<file path="src/rtl/lab2_proc_muldiv_iter.sv">
// Iterative RV32M multiply/divide unit: one bit per cycle, val/rdy request and response.
// Shift-add multiply on magnitudes, restoring divide, sign fixed up on the final step.
module lab2_proc_muldiv_iter #(
  parameter int unsigned p_nbits = 32
) (
  input  logic               clk,
  input  logic               reset,
  input  logic               req_val,
  output logic               req_rdy,
  input  logic [2:0]         req_fn,
  input  logic [p_nbits-1:0] req_op0,
  input  logic [p_nbits-1:0] req_op1,
  output logic               resp_val,
  input  logic               resp_rdy,
  output logic [p_nbits-1:0] resp_result,
  output logic               busy
);

  localparam int unsigned CntW = $clog2(p_nbits + 1);
  localparam logic [p_nbits-1:0] MinVal = {1'b1, {(p_nbits-1){1'b0}}};

  localparam logic [2:0] FnMul    = 3'd0;
  localparam logic [2:0] FnMulh   = 3'd1;
  localparam logic [2:0] FnMulhsu = 3'd2;
  localparam logic [2:0] FnDiv    = 3'd4;
  localparam logic [2:0] FnRem    = 3'd6;

  typedef enum logic [1:0] {StIdle, StCalc, StDone} state_e;

  state_e                 state_q, state_d;
  logic [2:0]             fn_q, fn_d;
  logic                   neg_q, neg_d;
  logic [2*p_nbits-1:0]   mcand_q, mcand_d;
  logic [p_nbits-1:0]     mplier_q, mplier_d;
  logic [2*p_nbits-1:0]   prod_q, prod_d;
  logic [p_nbits-1:0]     divisor_q, divisor_d;
  logic [p_nbits:0]       rem_q, rem_d;
  logic [p_nbits-1:0]     quo_q, quo_d;
  logic [CntW-1:0]        cnt_q, cnt_d;
  logic [p_nbits-1:0]     result_q, result_d;

  // Request decode
  logic                   op0_signed, op1_signed, s0, s1, in_neg, div_zero, div_ovf;
  logic [p_nbits-1:0]     mag0, mag1;

  always_comb begin
    op0_signed = (req_fn == FnMul) || (req_fn == FnMulh) || (req_fn == FnMulhsu) ||
                 (req_fn == FnDiv) || (req_fn == FnRem);
    op1_signed = (req_fn == FnMul) || (req_fn == FnMulh) ||
                 (req_fn == FnDiv) || (req_fn == FnRem);
    s0         = op0_signed & req_op0[p_nbits-1];
    s1         = op1_signed & req_op1[p_nbits-1];
    mag0       = s0 ? -req_op0 : req_op0;
    mag1       = s1 ? -req_op1 : req_op1;
    // Remainder takes the dividend's sign; everything else the XOR of both.
    in_neg     = s0 ^ (s1 & (req_fn != FnRem));
    div_zero   = req_fn[2] && (req_op1 == '0);
    div_ovf    = ((req_fn == FnDiv) || (req_fn == FnRem)) &&
                 (req_op0 == MinVal) && (req_op1 == '1);
  end

  // One iteration of both datapaths
  logic [2*p_nbits-1:0]   prod_step, prod_fix;
  logic [p_nbits:0]       rem_shift, rem_step;
  logic                   rem_ge;
  logic [p_nbits-1:0]     quo_step, quo_fix, rem_fix, final_res;

  always_comb begin
    prod_step = mplier_q[0] ? (prod_q + mcand_q) : prod_q;
    rem_shift = {rem_q[p_nbits-1:0], quo_q[p_nbits-1]};
    rem_ge    = rem_q[p_nbits] | (rem_shift >= {1'b0, divisor_q});
    rem_step  = rem_ge ? (rem_shift - {1'b0, divisor_q}) : rem_shift;
    quo_step  = {quo_q[p_nbits-2:0], rem_ge};
    prod_fix  = neg_q ? -prod_step : prod_step;
    quo_fix   = neg_q ? -quo_step : quo_step;
    rem_fix   = neg_q ? -rem_step[p_nbits-1:0] : rem_step[p_nbits-1:0];
    final_res = rem_fix;
    case (fn_q)
      3'd0:             final_res = prod_fix[p_nbits-1:0];
      3'd1, 3'd2, 3'd3: final_res = prod_fix[2*p_nbits-1:p_nbits];
      3'd4, 3'd5:       final_res = quo_fix;
      default:          final_res = rem_fix;
    endcase
  end

  always_comb begin
    state_d   = state_q;
    fn_d      = fn_q;
    neg_d     = neg_q;
    mcand_d   = mcand_q;
    mplier_d  = mplier_q;
    prod_d    = prod_q;
    divisor_d = divisor_q;
    rem_d     = rem_q;
    quo_d     = quo_q;
    cnt_d     = cnt_q;
    result_d  = result_q;
    unique case (state_q)
      StIdle: begin
        if (req_val) begin
          fn_d      = req_fn;
          neg_d     = in_neg;
          mcand_d   = {{p_nbits{1'b0}}, mag0};
          mplier_d  = mag1;
          prod_d    = '0;
          divisor_d = mag1;
          rem_d     = '0;
          quo_d     = mag0;
          if (div_zero) begin
            result_d = req_fn[1] ? req_op0 : '1;
            state_d  = StDone;
          end else if (div_ovf) begin
            result_d = req_fn[1] ? '0 : req_op0;
            state_d  = StDone;
          end else begin
            cnt_d   = CntW'(p_nbits);
            state_d = StCalc;
          end
        end
      end
      StCalc: begin
        prod_d   = prod_step;
        mcand_d  = mcand_q << 1;
        mplier_d = mplier_q >> 1;
        rem_d    = rem_step;
        quo_d    = quo_step;
        cnt_d    = cnt_q - CntW'(1);
        if (cnt_q == CntW'(1)) begin
          result_d = final_res;
          state_d  = StDone;
        end
      end
      StDone: begin
        if (resp_rdy) state_d = StIdle;
      end
      default: state_d = StIdle;
    endcase
  end

  always_ff @(posedge clk or posedge reset) begin
    if (reset) begin
      state_q   <= StIdle;
      fn_q      <= '0;
      neg_q     <= 1'b0;
      mcand_q   <= '0;
      mplier_q  <= '0;
      prod_q    <= '0;
      divisor_q <= '0;
      rem_q     <= '0;
      quo_q     <= '0;
      cnt_q     <= '0;
      result_q  <= '0;
    end else begin
      state_q   <= state_d;
      fn_q      <= fn_d;
      neg_q     <= neg_d;
      mcand_q   <= mcand_d;
      mplier_q  <= mplier_d;
      prod_q    <= prod_d;
      divisor_q <= divisor_d;
      rem_q     <= rem_d;
      quo_q     <= quo_d;
      cnt_q     <= cnt_d;
      result_q  <= result_d;
    end
  end

  assign req_rdy     = (state_q == StIdle);
  assign resp_val    = (state_q == StDone);
  assign busy        = (state_q != StIdle);
  assign resp_result = result_q;

endmodule

</file>
<file path="config.mk">
export PLATFORM = ihp-sg13g2
export DESIGN_NAME = lab2_proc_muldiv_iter
export DESIGN_NICKNAME = d
export VERILOG_FILES = /design/src/rtl/lab2_proc_muldiv_iter.sv
export SDC_FILE = /design/constraint.sdc
export NUM_CORES = 1
export LEC_CHECK = 0
export CAP_MARGIN = 0
export CORE_UTILIZATION = 55
export CTS_CLUSTER_DIAMETER = 50
export CTS_CLUSTER_SIZE = 5
export DETAILED_ROUTE_END_ITERATION = 10
export DONT_BUFFER_PORTS = 1
export MAX_ROUTING_LAYER = Metal4
export PLACE_DENSITY = 0.69
export SYNTH_ARGS = -nofsm -noshare
export SYNTH_HDL_FRONTEND = slang
export SYNTH_SLANG_ARGS = --single-unit
</file>
<file path="constraint.sdc">
create_clock -name clk -period 15 [get_ports clk]
set_input_delay 3 -clock clk [delete_from_list [all_inputs] [get_ports clk]]
set_output_delay 3 -clock clk [all_outputs]
set_load 0.02 [all_outputs]
</file>
<file path="ihp-sg13g2_excerpts/config.mk">
# From ihp-sg13g2/config.mk (excerpt)
# The design's config.mk overrides what is set with ?=.
export DONT_USE_CELLS += \
sg13g2_lgcp_1 \
sg13g2_sighold \
sg13g2_slgcp_1 \
sg13g2_dfrbp_2
export IO_PLACER_V ?= Metal2
export IO_PLACER_H ?= Metal3
export MIN_ROUTING_LAYER    ?= Metal2
export MAX_ROUTING_LAYER    ?= Metal5
</file>
<file path="ihp-sg13g2_excerpts/tech.lef">
# From ihp-sg13g2/lef/sg13g2_tech.lef (excerpt)
LAYER Metal1
  TYPE ROUTING ;
  DIRECTION HORIZONTAL ;
  PITCH 0.42 ;
  WIDTH 0.16 ;
END Metal1
LAYER Metal2
  TYPE ROUTING ;
  DIRECTION VERTICAL ;
  PITCH 0.48 ;
  WIDTH 0.20 ;
END Metal2
LAYER Metal3
  TYPE ROUTING ;
  DIRECTION HORIZONTAL ;
  PITCH 0.42 ;
  WIDTH 0.20 ;
END Metal3
LAYER Metal4
  TYPE ROUTING ;
  DIRECTION VERTICAL ;
  PITCH 0.48 ;
  WIDTH 0.20 ;
END Metal4
LAYER Metal5
  TYPE ROUTING ;
  DIRECTION HORIZONTAL ;
  PITCH 0.42 ;
  WIDTH 0.20 ;
END Metal5
# From ihp-sg13g2/lef/sg13g2_stdcell.lef (excerpt)
SITE CoreSite
  CLASS CORE ;
  SIZE 0.48 BY 3.78 ;
END CoreSite
</file>
<file path="ihp-sg13g2_excerpts/setRC.tcl">
# From ihp-sg13g2/setRC.tcl (excerpt)
# kohm/um and pF/um, for estimates until the routed wires are extracted.
set_layer_rc -layer Metal2 -resistance 2.53519E-03 -capacitance 1.69121E-04
set_layer_rc -layer Metal3 -resistance 1.54329E-03 -capacitance 1.82832E-04
set_layer_rc -layer Metal4 -resistance 6.31424E-04 -capacitance 1.66454E-04
set_layer_rc -layer Metal5 -resistance 6.84051E-04 -capacitance 8.57431E-05
set_wire_rc -signal -resistance 2.07259E-03 -capacitance 1.73072E-04
set_wire_rc -clock -resistance 2.48603E-03 -capacitance 1.44812E-04
</file>
<file path="ihp-sg13g2_excerpts/cells.lib">
/* An excerpt, not the whole library; the values are those that the flow read. It holds, for a
   selection of cell families, the type with the most instances after synthesis of the first run. It
   also covers part of the worst setup path after layout of the first run. Delay tables are given
   for some arcs of that path. Where several tables fit an arc's edges, the slowest sets its delay;
   tables that set no delay on this path are left out. The other tables are samples, cut to their
   first index points. Everything else is left out. */
/* ihp-sg13g2/lib/sg13g2_stdcell_typ_1p20V_25C.lib */
library (sg13g2_stdcell_typ_1p20V_25C) {
  delay_model : table_lookup;
  capacitive_load_unit (1,pf);
  leakage_power_unit : "1pW";
  time_unit : "1ns";
  voltage_unit : "1V";
  input_threshold_pct_fall : 50;
  input_threshold_pct_rise : 50;
  nom_temperature : 25;
  nom_voltage : 1.2;
  output_threshold_pct_fall : 50;
  output_threshold_pct_rise : 50;
  slew_lower_threshold_pct_fall : 20;
  slew_lower_threshold_pct_rise : 20;
  slew_upper_threshold_pct_fall : 80;
  slew_upper_threshold_pct_rise : 80;
  operating_conditions (sg13g2_stdcell_typ_1p20V_25C) {
    process : 1;
    temperature : 25;
    voltage : 1.2;
  }
  power_lut_template (POWER_7x7ds1) {
    variable_1 : input_transition_time;
    variable_2 : total_output_net_capacitance;
  }
  lu_table_template (TIMING_DELAY_7x7ds1) {
    variable_1 : input_net_transition;
    variable_2 : total_output_net_capacitance;
  }
  cell (sg13g2_buf_1) {
    area : 7.2576;
    cell_leakage_power : 110.317;
    pin (X) {
      direction : "output";
      function : "A";
    }
    pin (A) {
      direction : "input";
      capacitance : 0.00226339;
      rise_capacitance : 0.00229273;
      fall_capacitance : 0.00223405;
    }
  }
  cell (sg13g2_nand2_1) {
    area : 7.2576;
    cell_leakage_power : 81.2456;
    pin (Y) {
      direction : "output";
      function : "!(A*B)";
    }
    pin (A) {
      direction : "input";
      capacitance : 0.00288593;
      rise_capacitance : 0.00292764;
      fall_capacitance : 0.00284422;
    }
    pin (B) {
      direction : "input";
      capacitance : 0.00297812;
      rise_capacitance : 0.00309603;
      fall_capacitance : 0.0028602;
    }
  }
  cell (sg13g2_nand3b_1) {
    area : 12.7008;
    pin (Y) {
      direction : "output";
      function : "!(!A_N*B*C)";
      timing () {
        related_pin : "C";
        timing_sense : negative_unate;
        timing_type : combinational;
        cell_fall (TIMING_DELAY_7x7ds1) {
          index_1 ("0.0186, 0.0966, 0.174, 0.3294, 0.6408, 1.263, 2.5074");
          index_2 ("0.001, 0.0234, 0.039, 0.0648, 0.108, 0.18, 0.3");
          values ( \
            "0.0602347, 0.196311, 0.289526, 0.443685, 0.701302, 1.13078, 1.84671", \
            "0.0852217, 0.226951, 0.320666, 0.475036, 0.733121, 1.16292, 1.87931", \
            "0.10193, 0.253028, 0.347963, 0.502714, 0.761096, 1.19073, 1.90678", \
            "0.125252, 0.297875, 0.3982, 0.556315, 0.81563, 1.24579, 1.96327", \
            "0.156048, 0.372453, 0.48493, 0.655241, 0.923731, 1.35708, 2.07363", \
            "0.194118, 0.488339, 0.623842, 0.820704, 1.115, 1.57035, 2.29791", \
            "0.252543, 0.653643, 0.835225, 1.07949, 1.42691, 1.93549, 2.71271" \
          );
        }
      }
    }
    pin (A_N) {
      direction : "input";
      capacitance : 0.00222256;
      rise_capacitance : 0.00225252;
      fall_capacitance : 0.00219259;
    }
    pin (B) {
      direction : "input";
      capacitance : 0.00297309;
      rise_capacitance : 0.00307879;
      fall_capacitance : 0.00286738;
    }
    pin (C) {
      direction : "input";
      capacitance : 0.00298984;
      rise_capacitance : 0.00311115;
      fall_capacitance : 0.00286853;
    }
  }
  cell (sg13g2_o21ai_1) {
    area : 9.072;
    cell_leakage_power : 126.64;
    pin (Y) {
      direction : "output";
      function : "!((A1+A2)*B1)";
      timing () {
        related_pin : "B1";
        timing_sense : negative_unate;
        timing_type : combinational;
        when : "(!A1 * A2)";
        cell_fall (TIMING_DELAY_7x7ds1) {
          index_1 ("0.0186, 0.0966, 0.174, 0.3294, 0.6408, 1.263, 2.5074");
          index_2 ("0.001, 0.0234, 0.039, 0.0648, 0.108, 0.18, 0.3");
          values ( \
            "0.0305325, 0.125421, 0.189685, 0.295857, 0.473533, 0.769475, 1.2627", \
            "0.0513187, 0.164905, 0.230136, 0.336448, 0.514298, 0.81075, 1.30396", \
            "0.0623565, 0.198658, 0.268314, 0.376429, 0.554242, 0.850408, 1.34397", \
            "0.0764785, 0.250706, 0.332275, 0.450627, 0.633447, 0.929889, 1.42266", \
            "0.0946925, 0.325776, 0.429484, 0.57201, 0.778373, 1.08925, 1.58432", \
            "0.116567, 0.429012, 0.565673, 0.750947, 1.00547, 1.36629, 1.89842", \
            "0.139551, 0.558188, 0.747135, 0.995308, 1.33004, 1.78661, 2.42144" \
          );
        }
      }
      internal_power () {
        related_pin : "B1";
        rise_power (POWER_7x7ds1) {
          index_1 ("0.0186, 0.0966, 0.174");
          index_2 ("0.001, 0.0234, 0.039");
          values ( \
            "0.00172614, 0.00224959, 0.00224182", \
            "0.00156982, 0.00200902, 0.00204874", \
            "0.00172095, 0.00186158, 0.00200056" \
          );
        }
      }
    }
    pin (A1) {
      direction : "input";
      capacitance : 0.00337155;
      rise_capacitance : 0.00346418;
      fall_capacitance : 0.00327892;
    }
    pin (A2) {
      direction : "input";
      capacitance : 0.0033406;
      rise_capacitance : 0.00352754;
      fall_capacitance : 0.00315366;
    }
    pin (B1) {
      direction : "input";
      capacitance : 0.00320963;
      rise_capacitance : 0.00329962;
      fall_capacitance : 0.00311964;
    }
  }
}
</file>
# Word-level counts from Yosys, hierarchy flattened
# Cells that the tools add are included.
[totals] register_bits=301 in_bits=71 elab_cells=104
[classes] add_sub_neg=8 order_cmp=1 eq_ne=21 muxes=35 bitwise=5 reduce_logical=23
[op_table] op="$mux 32" count=12
[op_table] op="$mux 64" count=4
[op_table] op="$pmux 64 s2" count=2
[op_table] op="$pmux 32 s2" count=3
[op_table] op="$neg 32->32" count=4
[op_table] op="$pmux 32 s3" count=1
[op_table] op="$mux 33" count=2
[op_table] op="$pmux 33 s2" count=1
[op_table] op="$add 64x64->64" count=1
[op_table] op="$eq 32x32->1 const B" count=2
[op_table] op="$neg 64->64" count=1
[op_table] op="$ge 33x32->1" count=1
[op_table] op="$sub 33x32->33" count=1
[op_table] op="$logic_not 32->1" count=1
[op_table] op="$mux 6" count=3
[op_table] op="$eq 3x3->1 const B" count=4
[op_table] op="$pmux 6 s2" count=1
[op_table] op="$mux 2" count=5
[op_table] op="$eq 3x2->1 const B" count=3
[op_table] op="$ne 2x2->1 const B" count=4
[op_table] op="$reduce_and 4->1" count=2
[op_table] op="$logic_or 1x1->1" count=7
[op_table] op="$eq 3x1->1 const B" count=2
[op_table] op="$eq 6x1->1 const B" count=1
[op_table] op="other kinds (18)" count=25

# Logic depth before layout (Yosys ltp)
# Gate-level depths: netlist of the first run.
[depth] depth_word=9 depth_mapped=28

# Worst setup path after synthesis of the first run
# No wires, ideal clock.
[synth_timing] path_type="input to register" start="in req_op1[0]" end="reg result_q[16] (netlist: resp_result[16])" arrival_time_ns=5.860 path_slack_ns=9.023 cell_stages=24 n_path_buf=7 path_cell_list="buf_2 -> or4_1 -> buf_1 -> nor4_2 -> nand3b_1 -> nor3_1 -> and4_1 -> buf_2 -> nand4_1 -> buf_1 -> nor4_1 -> nand2b_1 -> or4_1 -> buf_1 -> or3_1 -> buf_2 -> nor3_1 -> inv_1 -> nor4_2 -> buf_4 -> a21o_1 -> o21ai_1 -> a221oi_1 -> a21o_1"
[synth_via] elab_chain_cells=5 elab_cells_between_ends=9
[synth_lines] element="from (decl)" line_no="12" rtl="input logic [p_nbits-1:0] req_op1,"
[synth_lines] element="$logic_not 32->1" line_no="57" rtl="div_zero = req_fn[2] && (req_op1 == '0);"
[synth_lines] element="$logic_and 1x1->1" line_no="57"
[synth_lines] element="$mux 32" line_no="109" rtl="if (div_zero) begin"
[synth_lines] element="$mux 32" line_no="100" rtl="if (req_val) begin"
[synth_lines] element="$pmux 32 s2" line_no="98" rtl="unique case (state_q)"
[synth_lines] element="to (signal assigned)" line_no="164" rtl="result_q <= result_d;"
[synth_lines] element="to (decl)" line_no="40" rtl="logic [p_nbits-1:0] result_q, result_d;"
# Parallel ways exist; a longest one is shown, timed or not. The select of a mux whose other input is x is not followed.
# A chain may end at the register's enable or synchronous reset.

# Worst setup path after layout of the first run
[layout_timing] start="in req_op1[0]" end="reg result_q[17] (netlist: resp_result[17])"
# The elaborated chain is that of the path after synthesis.

# Use of the excerpt's cells after synthesis of the first run
[synth_cells_by_type] cell="o21ai_1" count=473 area_um2=4291.1
[synth_cells_by_type] cell="buf_1" count=420 area_um2=3048.2
[synth_cells_by_type] cell="nand2_1" count=417 area_um2=3026.4
[synth_cells_by_type] cell="nand3b_1" count=29 area_um2=368.3
[synth_cells_by_type] cell="other types (35)" count=2727 area_um2=40512.8
[synth_cells_by_type] cell="all cells" count=4066 area_um2=51246.8

# Slew, load and delay along the final worst setup path of the first run
# Extracted parasitics: loads include the wires, and delays are computed at the effective capacitance, not at the whole load.
[layout_launch] path_type="input to register" input_arrival_ns=3.0000
[layout_path_arcs] cell="or4_1" pins="A->X" edges="fall->fall" input_wire_delay_ns=0.0013 in_slew_ns=0.0026 fanout=3 load_pF=0.0134 arc_delay_ns=0.2289
[layout_path_arcs] cell="nor4_2" pins="C->Y" edges="fall->rise" input_wire_delay_ns=0.0001 in_slew_ns=0.0748 fanout=3 load_pF=0.0121 arc_delay_ns=0.1756
[layout_path_arcs] cell="nand3b_1" pins="C->Y" edges="rise->fall" input_wire_delay_ns=0.0001 in_slew_ns=0.1603 fanout=3 load_pF=0.0125 arc_delay_ns=0.1758
[layout_path_arcs] cell="nor3_1" pins="C->Y" edges="fall->rise" input_wire_delay_ns=0.0001 in_slew_ns=0.1329 fanout=3 load_pF=0.0139 arc_delay_ns=0.2094
[layout_path_arcs] cell="and4_1" pins="D->X" edges="rise->rise" input_wire_delay_ns=0.0002 in_slew_ns=0.2127 fanout=3 load_pF=0.0162 arc_delay_ns=0.2536
[layout_path_arcs] cell="nand4_1" pins="C->Y" edges="rise->fall" input_wire_delay_ns=0.0003 in_slew_ns=0.0899 fanout=4 load_pF=0.0153 arc_delay_ns=0.2185
[layout_path_arcs] cell="nor4_1" pins="D->Y" edges="fall->rise" input_wire_delay_ns=0.0001 in_slew_ns=0.1966 fanout=2 load_pF=0.0076 arc_delay_ns=0.2024
[layout_path_arcs] cell="nand2b_1" pins="B->Y" edges="rise->fall" input_wire_delay_ns=0.0000 in_slew_ns=0.2065 fanout=4 load_pF=0.0136 arc_delay_ns=0.1522
[layout_path_arcs] cell="or4_1" pins="D->X" edges="fall->fall" input_wire_delay_ns=0.0001 in_slew_ns=0.1106 fanout=3 load_pF=0.0108 arc_delay_ns=0.2088
[layout_path_arcs] cell="or3_1" pins="C->X" edges="fall->fall" input_wire_delay_ns=0.0001 in_slew_ns=0.0656 fanout=4 load_pF=0.0208 arc_delay_ns=0.1958
[layout_path_arcs] cell="nor3_1" pins="B->Y" edges="fall->rise" input_wire_delay_ns=0.0006 in_slew_ns=0.0904 fanout=2 load_pF=0.0334 arc_delay_ns=0.3838
[layout_path_arcs] cell="buf_1" pins="A->X" edges="rise->rise" input_wire_delay_ns=0.0012 in_slew_ns=0.4382 fanout=8 load_pF=0.0361 arc_delay_ns=0.2539
[layout_path_arcs] cell="buf_1" pins="A->X" edges="rise->rise" input_wire_delay_ns=0.0003 in_slew_ns=0.1541 fanout=5 load_pF=0.0226 arc_delay_ns=0.1628
[layout_path_arcs] cell="buf_1" pins="A->X" edges="rise->rise" input_wire_delay_ns=0.0003 in_slew_ns=0.1002 fanout=8 load_pF=0.0440 arc_delay_ns=0.2072
[layout_path_arcs] cell="buf_1" pins="A->X" edges="rise->rise" input_wire_delay_ns=0.0010 in_slew_ns=0.1840 fanout=8 load_pF=0.0353 arc_delay_ns=0.2059
[layout_path_arcs] cell="buf_1" pins="A->X" edges="rise->rise" input_wire_delay_ns=0.0004 in_slew_ns=0.1498 fanout=7 load_pF=0.0310 arc_delay_ns=0.1853
[layout_path_arcs] cell="a21o_1" pins="A2->X" edges="rise->rise" input_wire_delay_ns=0.0003 in_slew_ns=0.1327 fanout=1 load_pF=0.0052 arc_delay_ns=0.1426
[layout_path_arcs] cell="o21ai_1" pins="B1->Y" edges="rise->fall" input_wire_delay_ns=0.0000 in_slew_ns=0.0385 fanout=1 load_pF=0.0041 arc_delay_ns=0.0495
[layout_path_arcs] cell="a221oi_1" pins="A2->Y" edges="fall->rise" input_wire_delay_ns=0.0000 in_slew_ns=0.0470 fanout=1 load_pF=0.0037 arc_delay_ns=0.1540
[layout_path_arcs] cell="a21o_1" pins="B1->X" edges="rise->rise" input_wire_delay_ns=0.0000 in_slew_ns=0.1206 fanout=1 load_pF=0.0026 arc_delay_ns=0.0985
[layout_capture] arrival_time_ns=6.8712 t_required_ns=15.2092 path_slack_ns=8.3380

==> results of run 1 <==
[flip-flops by register name (all words and copies together) (netlist names)]
register and cells:
rem_q 33, resp_result 32, quo_q 32, prod_q 64, neg_q 1, mcand_q 64, mplier_q 32, divisor_q 32
cnt_q 6, fn_q 3, state_q 2
[synth_stat cells (28+ instances only)]
| library cell | count | share of area |
|---|---|---|
| a21o_1 | 94 | 0.023 |
| a21oi_1 | 221 | 0.039 |
| a221oi_1 | 115 | 0.033 |
| a22oi_1 | 168 | 0.036 |
| and2_1 | 80 | 0.014 |
| and3_1 | 37 | 0.0092 |
| buf_1 | 420 | 0.059 |
| buf_2 | 92 | 0.016 |
| buf_4 | 31 | 0.0088 |
| dfrbpq_1 | 301 | 0.29 |
| inv_1 | 210 | 0.022 |
| mux2_1 | 41 | 0.015 |
| nand2_1 | 417 | 0.059 |
| nand2b_1 | 91 | 0.016 |
| nand3_1 | 115 | 0.020 |
| nand3b_1 | 29 | 0.0072 |
| nand4_1 | 67 | 0.014 |
| nor2_1 | 289 | 0.041 |
| nor2b_1 | 56 | 0.0099 |
| nor3_1 | 106 | 0.019 |
| nor4_1 | 52 | 0.011 |
| o21ai_1 | 473 | 0.084 |
| or2_1 | 68 | 0.012 |
| or3_1 | 28 | 0.0069 |
| or4_1 | 28 | 0.0079 |
| xnor2_1 | 257 | 0.073 |
| xor2_1 | 105 | 0.030 |
[worst paths after layout]
path / startpoint / to / depth (start not counted)
worst max-delay path: req_op1[0] / resp_result[17] / 20
worst min-delay path: divisor_q[5] / divisor_q[5] / 2
worst max register to register: mplier_q[0] / resp_result[29] / 22
worst min register to register: divisor_q[5] / divisor_q[5] / 2
max in group asynchronous: reset / prod_q[53] / 7
min in group asynchronous: reset / rem_q[3] / 1
[worst max-delay path, stage by stage]
cell,delay [ns]
or4_1,0.23
nor4_2,0.18
nand3b_1,0.18
nor3_1,0.21
and4_1,0.25
nand4_1,0.22
nor4_1,0.20
nand2b_1,0.15
or4_1,0.21
or3_1,0.20
nor3_1,0.38
buf_1,0.25
buf_1,0.16
buf_1,0.21
buf_1,0.21
buf_1,0.19
a21o_1,0.14
o21ai_1,0.05
a221oi_1,0.15
a21o_1,0.10
[final cells by class]
class / count / area (um^2)
Clock buffer: 104 / 4570
Fill cell: 5188 / 38400
Sequential cell: 301 / 14700
Timing Repair Buffer: 349 / 2530
Clock inverter: 28 / 181
Multi-Input combinational cell: 2995 / 30600
Inverter: 212 / 1160
[kinds of logic (layout without fill, tap and decap cells)]
family	Yosys count	in the layout
buf+inv	770	693
simple gates	1514	1514
flops	301	301
xor+xnor	362	362
mux	41	41
compound gates	1078	1078
[layer usage]
metal,up-vias,global-route usage,routed length [um]
Metal1,13861,-,-
Metal2,13329,0.336,59700
Metal3,1184,0.216,55600
Metal4,0,0.00580,9130
Metal5,-,-,0
[cells in the final DEF (no fill, tap or decap), types with 68 or more instances in the layout]
cell / synthesis / final
o21ai_1: 473 / 473
nand2_1: 417 / 417
buf_1: 420 / 349
dfrbpq_1: 301 / 301
nor2_1: 289 / 289
xnor2_1: 257 / 257
inv_1: 210 / 222
a21oi_1: 221 / 221
a22oi_1: 168 / 168
a221oi_1: 115 / 115
nand3_1: 115 / 115
nor3_1: 106 / 106
xor2_1: 105 / 105
buf_16: 2 / 97
a21o_1: 94 / 94
nand2b_1: 91 / 91
and2_1: 80 / 80
or2_1: 68 / 68
[stage by stage]
stage	instance area, um^2	worst slack, ns	std cells	util	hold WS [ns]
finish	53800	8.34	3989	0.584	0.301
global route	53800	8.03	3989	0.584	0.319
CTS	53800	8.43	3989	0.584	0.299
detailed placement	49100	8.08	3857	0.532	0.294
global placement	49100	8.18	3857	0.532	0.289
floorplan	51300	6.72	4066	-	0.272
[report_power, final]
part           internal [mW]  total, mW  switching (mW)
Clock                  0.977       1.34           0.363
Sequential              1.60       1.92           0.319
Combinational           1.22       3.24            2.03
==> results.py, run 1 <==
metrics = {
    "status": {
        "status": "complete, but fails checks",
        "violations": "max-fanout violations",
    },
    "setup_path": {
        "reg2reg_slack_ns": 9.90,
        "cp-start-kind": "primary input",
        "worstSetupPathType": "primary input to register",
        "cp-end-kind": "register",
        "worst-endpoint-required_ns": 15.21,
        "arrival_ns": 6.87,
        "path_max_fanout": 8,
    },
    "global_route": {
        "overflow": 0,
        "grt_max_degree": 18,
        "grtUsageTotal": 0.189,
        "antenna_found_initial": 0,
        "grt_pass1_wl_mm": 187,
        "grt_pass1_vias": 26508,
    },
    "route": {
        "via_count": 28374,
        "route.detailed.drc": 0,
        "ant_nets": 0,
        "first_iter_violations": 2369,
        "wirelength_mm": 124,
        "via_per_inst": 7.11,
        "drt-pass1-iter-count": 5,
        "wire_per_inst_um": 31.2,
    },
    "sta": {
        "fmax_mhz": 150,
        "report.final.setup_viol": 0,
        "drv_fanout": 1,
        "finalHoldViolations": 0,
        "max_slew.worst_pin.slew_ns": 0.782,
        "setup_tns_ns": 0,
        "rsz0062_at_grt": "false",
        "relSlewSlack": 0.688,
        "fin_crit_sh": 0.444,
        "fin_skew_ns": 0.00946,
        "fin_crit_ns": 6.66,
        "slew_viol_final": 0,
    },
    "clock_network": {
        "clk_pin_slew_ns": 0.02,
        "ctsRootBufferMaster": "buf_16",
        "insertion_delay_ns": 0.33,
        "h-tree-depth": 4,
        "postCtsSetupBuffers": 0,
        "cts_buffer_depth": 3,
        "numCtsBuffers": 92,
        "cts.repair.resized": 0,
        "cts_tree": "built",
        "hold_buffers": 0,
        "cts_sinks": 301,
    },
    "synth": {
        "synthCells": 4066,
        "synth_mux_area_frac": 0.0145,
        "synth-compound-area-share": 0.216,
        "synthSimpleGateAreaFrac": 0.264,
        "synth.avg_cell_area_um2": 12.6,
        "ys.flop_type": "dfrbpq_1",
        "synth_fp_nets": 4137,
        "synth_comb_area_leader": "simple AND/OR/NAND/NOR gates",
        "synth_cell_types": 39,
        "ys_ff_latch": 301,
        "ys_warn_count": 1,
        "synth-xor-area-share": 0.103,
        "synth_area_um2": 51300,
        "yosysSeqAreaShare": 0.288,
    },
    "floorplan": {
        "taps": 0,
        "io-pin-count": 106,
        "initial_core_util": 0.556,
        "coreArea_um2": 92200,
        "dieArea_um2": 116000,
        "row_count": 80,
        "die_w_um": 340,
        "die_h_um": 340,
    },
    "layout": {
        "area_growth_pct": 4.97,
        "layout.nets": 4022,
        "antennaDiodeCount": 0,
        "drive_gt1_frac": 0.0401,
    },
    "place": {
        "port_buffers": 0,
        "place.gp.congestion": 0.646,
        "hpwlAfterDp_mm": 99.5,
    },
    "worst_hold_path": {
        "hp-class": "register to register",
    },
    "power": {
        "power.leakage_nw": 2680,
        "vdd_drop_max_mv": 5.18,
        "finalPower_mw": 6.50,
        "powerDensity_nw_per_um2": 121,
    },
    "run": {
        "maxCapViolCount": 0,
    },
}
Note: power is estimated with default switching activity, not from simulation.
==> run 2, diff against run 1 <==
- clock period: 15 -> 6.29 ns (I/O delays scaled with it)
==> run 2 against run 1 <==
  * The flow still finishes with violations (max-fanout violations)
  * Setup slack got worse by 7.0 ns
  * Worst hold slack improved by 0.0023 ns
  * Cell count is 0.20% higher
  * Register-to-register slack worse by 8.5 ns
  * Combinational power is 140% higher
  * First-iteration DRC count is 4.1% lower
  * Via count down 0.47%
  * Critical path depth fell by 2
  * Critical path type unchanged
==> results.py, run 2 (same netlist as run 1, synthesis figures left out) <==
metrics = {
    "sta": {
        "fmax_mhz": 202,
        "setup_slack_ns": 1.33,
        "slew_viol_final": 0,
        "relSlewSlack": 0.689,
        "setup_tns_ns": 0,
        "finalHoldViolations": 0,
        "rsz0062_at_grt": "false",
        "report.final.setup_viol": 0,
        "hold_ws_ns": 0.304,
        "fin_crit_ns": 4.96,
        "max_slew.worst_pin.slew_ns": 0.779,
        "fin_crit_sh": 0.788,
        "drv_fanout": 1,
        "fin_skew_ns": 0.0220,
    },
    "clock_network": {
        "cts.repair.resized": 0,
        "hold_buffers": 0,
        "cts_sinks": 301,
        "numCtsBuffers": 93,
        "h-tree-depth": 4,
        "ctsRootBufferMaster": "buf_16",
        "postCtsSetupBuffers": 0,
        "insertion_delay_ns": 0.34,
        "clk_pin_slew_ns": 0.02,
        "cts_tree": "built",
        "cts_buffer_depth": 3,
    },
    "layout": {
        "antennaDiodeCount": 0,
        "layout_common_cells": "473 x o21ai_1, 417 x nand2_1, 354 x buf_1, 301 x dfrbpq_1, 289 x nor2_1",
        "fillers": 5151,
        "final_common_cell": "o21ai_1",
        "reg.largest.list": "mcand_q x64, prod_q x64, rem_q x33",
        "drive_gt1_frac": 0.0405,
        "layout.nets": 4028,
        "multi_input_area_um2": 30600,
        "area_growth_pct": 5.08,
        "final_cells": 3997,
        "fin_util": 0.584,
        "final_area_um2": 53900,
        "final-seq-area_um2": 14700,
    },
    "global_route": {
        "overflow": 0,
        "grt_max_degree": 18,
        "grtUsageTotal": 0.190,
        "grt_pass1_vias": 26768,
        "antenna_found_initial": 0,
        "grt_pass1_wl_mm": 188,
    },
    "floorplan": {
        "die_w_um": 340,
        "die_h_um": 340,
        "io-pin-count": 106,
        "dieArea_um2": 116000,
        "initial_core_util": 0.556,
        "row_count": 80,
        "coreArea_um2": 92200,
        "taps": 0,
    },
    "route": {
        "ant_nets": 0,
        "route.detailed.drc": 0,
        "via_per_inst": 7.07,
        "wire_per_inst_um": 31.2,
        "via_count": 28240,
        "drt-pass1-iter-count": 5,
        "wirelength_mm": 125,
        "first_iter_violations": 2273,
    },
    "power": {
        "swShare": 0.418,
        "sequentialPowerShare": 0.294,
        "internal-power_mw": 9.04,
        "clockPowerShare": 0.207,
        "finalPower_mw": 15.5,
        "switchingPower_mw": 6.49,
        "vdd_drop_max_mv": 8.92,
        "power.leakage_nw": 2680,
        "p_comb_frac": 0.499,
        "powerDensity_nw_per_um2": 288,
    },
    "setup_path": {
        "worst-endpoint-required_ns": 6.49,
        "cp-end-kind": "register",
        "arrival_ns": 5.16,
        "path_max_fanout": 8,
        "worstSetupPathType": "primary input to register",
        "cp-start-kind": "primary input",
    },
    "run": {
        "maxCapViolCount": 0,
    },
    "status": {
        "status": "complete, but fails checks",
        "violations": "max-fanout violations",
    },
    "place": {
        "place.gp.congestion": 0.696,
        "placed_area_um2": 49100,
        "dpl.cell_count": 3862,
        "dpl_worst_slack_ns": 1.07,
        "hpwlAfterDp_mm": 99.5,
        "port_buffers": 0,
    },
    "worst_hold_path": {
        "hp-class": "register to register",
    },
}
[run 2: cell types whose count changed in the layout (fill, tap and decap cells not counted), sizes merged]
cell  change
buf       +5
inv       +3
[run 2: area by class of cell]
cell class / count / share of cell area
Clock inverter: 31 / 0.00371
Multi-Input combinational cell: 2995 / 0.569
Timing Repair Buffer: 354 / 0.0477
Sequential cell: 301 / 0.274
Inverter: 212 / 0.0215
Clock buffer: 104 / 0.0848
[run 2: worst paths after layout]
path                        startpoint              end  slack (ns)  cells past startpoint
max in group asynchronous        reset       prod_q[25]        3.78                      7
setup reg to reg           mplier_q[0]  resp_result[29]        1.43                     24
hold reg to reg            mcand_q[46]      mcand_q[47]        0.30                      2
hold / removal             mcand_q[46]      mcand_q[47]        0.30                      2
min in group asynchronous        reset      mplier_q[6]        1.30                      2
setup / recovery            req_op1[0]  resp_result[23]        1.33                     18
[run 2: power groups by stage]
stage	Sequential, mW	Clock (mW)	Combinational (mW)
after detailed placement	4.57	0	7.57
after global placement	4.56	0	7.49
after CTS	4.56	3.22	7.61
final	4.57	3.22	7.74
after global routing	4.66	3.32	8.47
after floorplan	4.02	0	6.43
[run 2: layer usage]
metal	GRT usage	routed length [um]
Metal4	0.00671	8630
Metal5	-	0
Metal2	0.338	60500
Metal3	0.217	55600
[run 2: worst max-delay path, stage by stage]
cell and delay, ns:
or4_1 0.23, nor4_2 0.18, nand3b_1 0.18, nor3_1 0.20
and4_1 0.24, nand4_1 0.20, nor4_1 0.20, nand2b_1 0.16
or4_1 0.21, or3_1 0.19, nor3_1 0.62, a21oi_2 0.20
o21ai_1 0.27, buf_1 0.21, buf_1 0.19, buf_1 0.19
and4_1 0.18, nor3_1 0.04
==> run 3, diff against run 2 <==
- PLACE_DENSITY: 0.69 -> 0.72
- clock period: 6.29 -> 4.5 ns (I/O delays scaled with it)
==> run 3 against run 2 <==
  * The flow still finishes with violations (max-fanout violations)
  * Critical path depth unchanged
  * Cell area up 0.45%
  * Worst hold slack barely moved
  * Count of clock-buffer cells in the layout fell by 1
  * Via count up 1.9%
  * Sequential share of layout area down 0.12 points
  * Non-clock buffer count rose by 38
  * Critical path type is now register to register
  * Critical endpoint is now resp_result[29]
==> results.py, run 3 (same netlist as run 1, synthesis figures left out) <==
metrics = {
    "global_route": {
        "grt_max_degree": 18,
        "overflow": 0,
        "antenna_found_initial": 0,
        "grt_pass1_vias": 26975,
        "grt_pass1_wl_mm": 189,
        "grtUsageTotal": 0.190,
    },
    "sta": {
        "setup_tns_ns": 0,
        "drv_fanout": 1,
        "finalHoldViolations": 0,
        "relSlewSlack": 0.791,
        "fin_crit_ns": 4.33,
        "fin_crit_sh": 0.962,
        "slew_viol_final": 0,
        "fmax_mhz": 231,
        "max_slew.worst_pin.slew_ns": 0.524,
        "fin_skew_ns": 0.0122,
        "report.final.setup_viol": 0,
        "rsz0062_at_grt": "false",
    },
    "setup_path": {
        "arrival_ns": 4.54,
        "worstSetupPathType": "register to register",
        "crit_slowest_cell": "a221oi_1",
        "max_stage_delay_ns": 0.45,
        "cp-end-kind": "register",
        "path_cells": "o21ai_1, a21o_2, a21o_1, a221oi_1, a21oi_2, a221oi_1, mux2_1, xor2_1, inv_1, or4_1, nor4_2, nand4_1, nor4_2, nand4_1, nor3_2, mux2_1, a221oi_1, nor2_1",
        "worst-endpoint-required_ns": 4.71,
        "r2r-start": "mcand_q[2]",
        "path_max_fanout": 7,
        "crit_top_cell": "a221oi_1",
        "startpoint": "mcand_q[2]",
        "cp-start-kind": "register",
        "reg2reg_slack_ns": 0.17,
    },
    "clock_network": {
        "cts_buffer_depth": 3,
        "ctsRootBufferMaster": "buf_16",
        "clk_pin_slew_ns": 0.02,
        "cts_sinks": 301,
        "numCtsBuffers": 87,
        "h-tree-depth": 4,
        "cts_tree": "built",
        "insertion_delay_ns": 0.33,
    },
    "route": {
        "via_count": 28785,
        "wl_metal3_mm": 55.8,
        "wirelength_mm": 125,
        "ant_nets": 0,
        "wire_per_inst_um": 31.1,
        "route.detailed.drc": 0,
        "drt-pass1-iter-count": 5,
        "metal2_length_mm": 59.3,
        "routed-wl-metal4_mm": 9.96,
        "first_iter_violations": 2369,
        "via_per_inst": 7.15,
    },
    "floorplan": {
        "io-pin-count": 106,
        "initial_core_util": 0.556,
        "row_count": 80,
        "dieArea_um2": 116000,
        "die_h_um": 340,
        "coreArea_um2": 92200,
        "die_w_um": 340,
        "taps": 0,
    },
    "worst_hold_path": {
        "min_from": "divisor_q[5]",
        "hp-class": "register to register",
    },
    "place": {
        "placed_area_um2": 49300,
        "hpwlAfterDp_mm": 100,
        "port_buffers": 0,
        "place.gp.congestion": 0.698,
    },
    "layout": {
        "multi_input_area_um2": 30600,
        "final_common_cell": "o21ai_1",
        "layout.nets": 4060,
        "final-seq-area_um2": 14700,
        "final_area_um2": 54100,
        "fillers": 5056,
        "antennaDiodeCount": 0,
        "area_growth_pct": 5.55,
        "drive_gt1_frac": 0.0412,
        "layout_common_cells": "473 x o21ai_1, 417 x nand2_1, 381 x buf_1, 301 x dfrbpq_1, 289 x nor2_1",
        "reg.largest.list": "mcand_q x64, prod_q x64, rem_q x33",
    },
    "status": {
        "violations": "max-fanout violations",
        "status": "complete, but fails checks",
    },
    "run": {
        "maxCapViolCount": 0,
    },
}
[run 3: changes by cell type in the layout (fill, tap and decap cells not counted), sizes merged]
cell / previous run / this run
buf: 458 / 495
inv: 243 / 234
[run 3: path summary, 6_finish.rpt]
check | endpoint | cells past startpoint
worst max-delay path | resp_result[29] | 18
worst min-delay path | divisor_q[5] | 2
worst max register to register | resp_result[29] | 18
worst min register to register | divisor_q[5] | 2
max in group asynchronous | resp_result[10] | 6
min in group asynchronous | fn_q[2] | 2
[run 3: critical path: cells and delay by family (launching register included)]
| kind | cells | cell delay, ns |
|---|---|---|
| compound gates | 7 | 1.70 |
| simple gates | 7 | 1.55 |
| mux | 2 | 0.49 |
| flops | 1 | 0.25 |
| xor+xnor | 1 | 0.16 |
| buf+inv | 1 | 0.08 |
[run 3: per-layer routing]
| metal | GRT usage | share of wire |
|---|---|---|
| Metal4 | 0.00547 | 0.080 |
| Metal3 | 0.217 | 0.45 |
| Metal2 | 0.339 | 0.47 |
| Metal5 | - | 0 |
[run 3: what timing repair did]
| action | in CTS | in global routing |
|---|---|---|
| setup buffers | 0 | 7 |
| setup endpoints to repair | 0 | 3 |
| hold buffers | 0 | 0 |
| resized for setup | 0 | 2 |
[run 3: final cells by class]
class | count | share of cell area
clock buffer | 103 | 0.0839
clock inverter | 22 | 0.00252
inverter | 212 | 0.0214
multi-input combinational | 2995 | 0.566
sequential | 301 | 0.273
timing repair buffer | 392 | 0.0533
[run 3: through the flow]
| stage | util | hold slack (ns) | setup WS [ns] | std cells |
|---|---|---|---|---|
| 3_3_place_gp | 0.535 | 0.290 | 0.286 | 3893 |
| 6_report | 0.587 | 0.303 | 0.172 | 4025 |
| 3_5_place_dp | 0.535 | 0.299 | 0.198 | 3893 |
| 4_1_cts | 0.586 | 0.305 | 0.237 | 4018 |
| 2_1_floorplan | - | 0.272 | 0.623 | 4066 |
| 5_1_grt | 0.587 | 0.316 | 0.0176 | 4025 |
Power of run 3 is not shown: default switching activity piles up to over one toggle a cycle in this logic, so the estimate is an artifact.
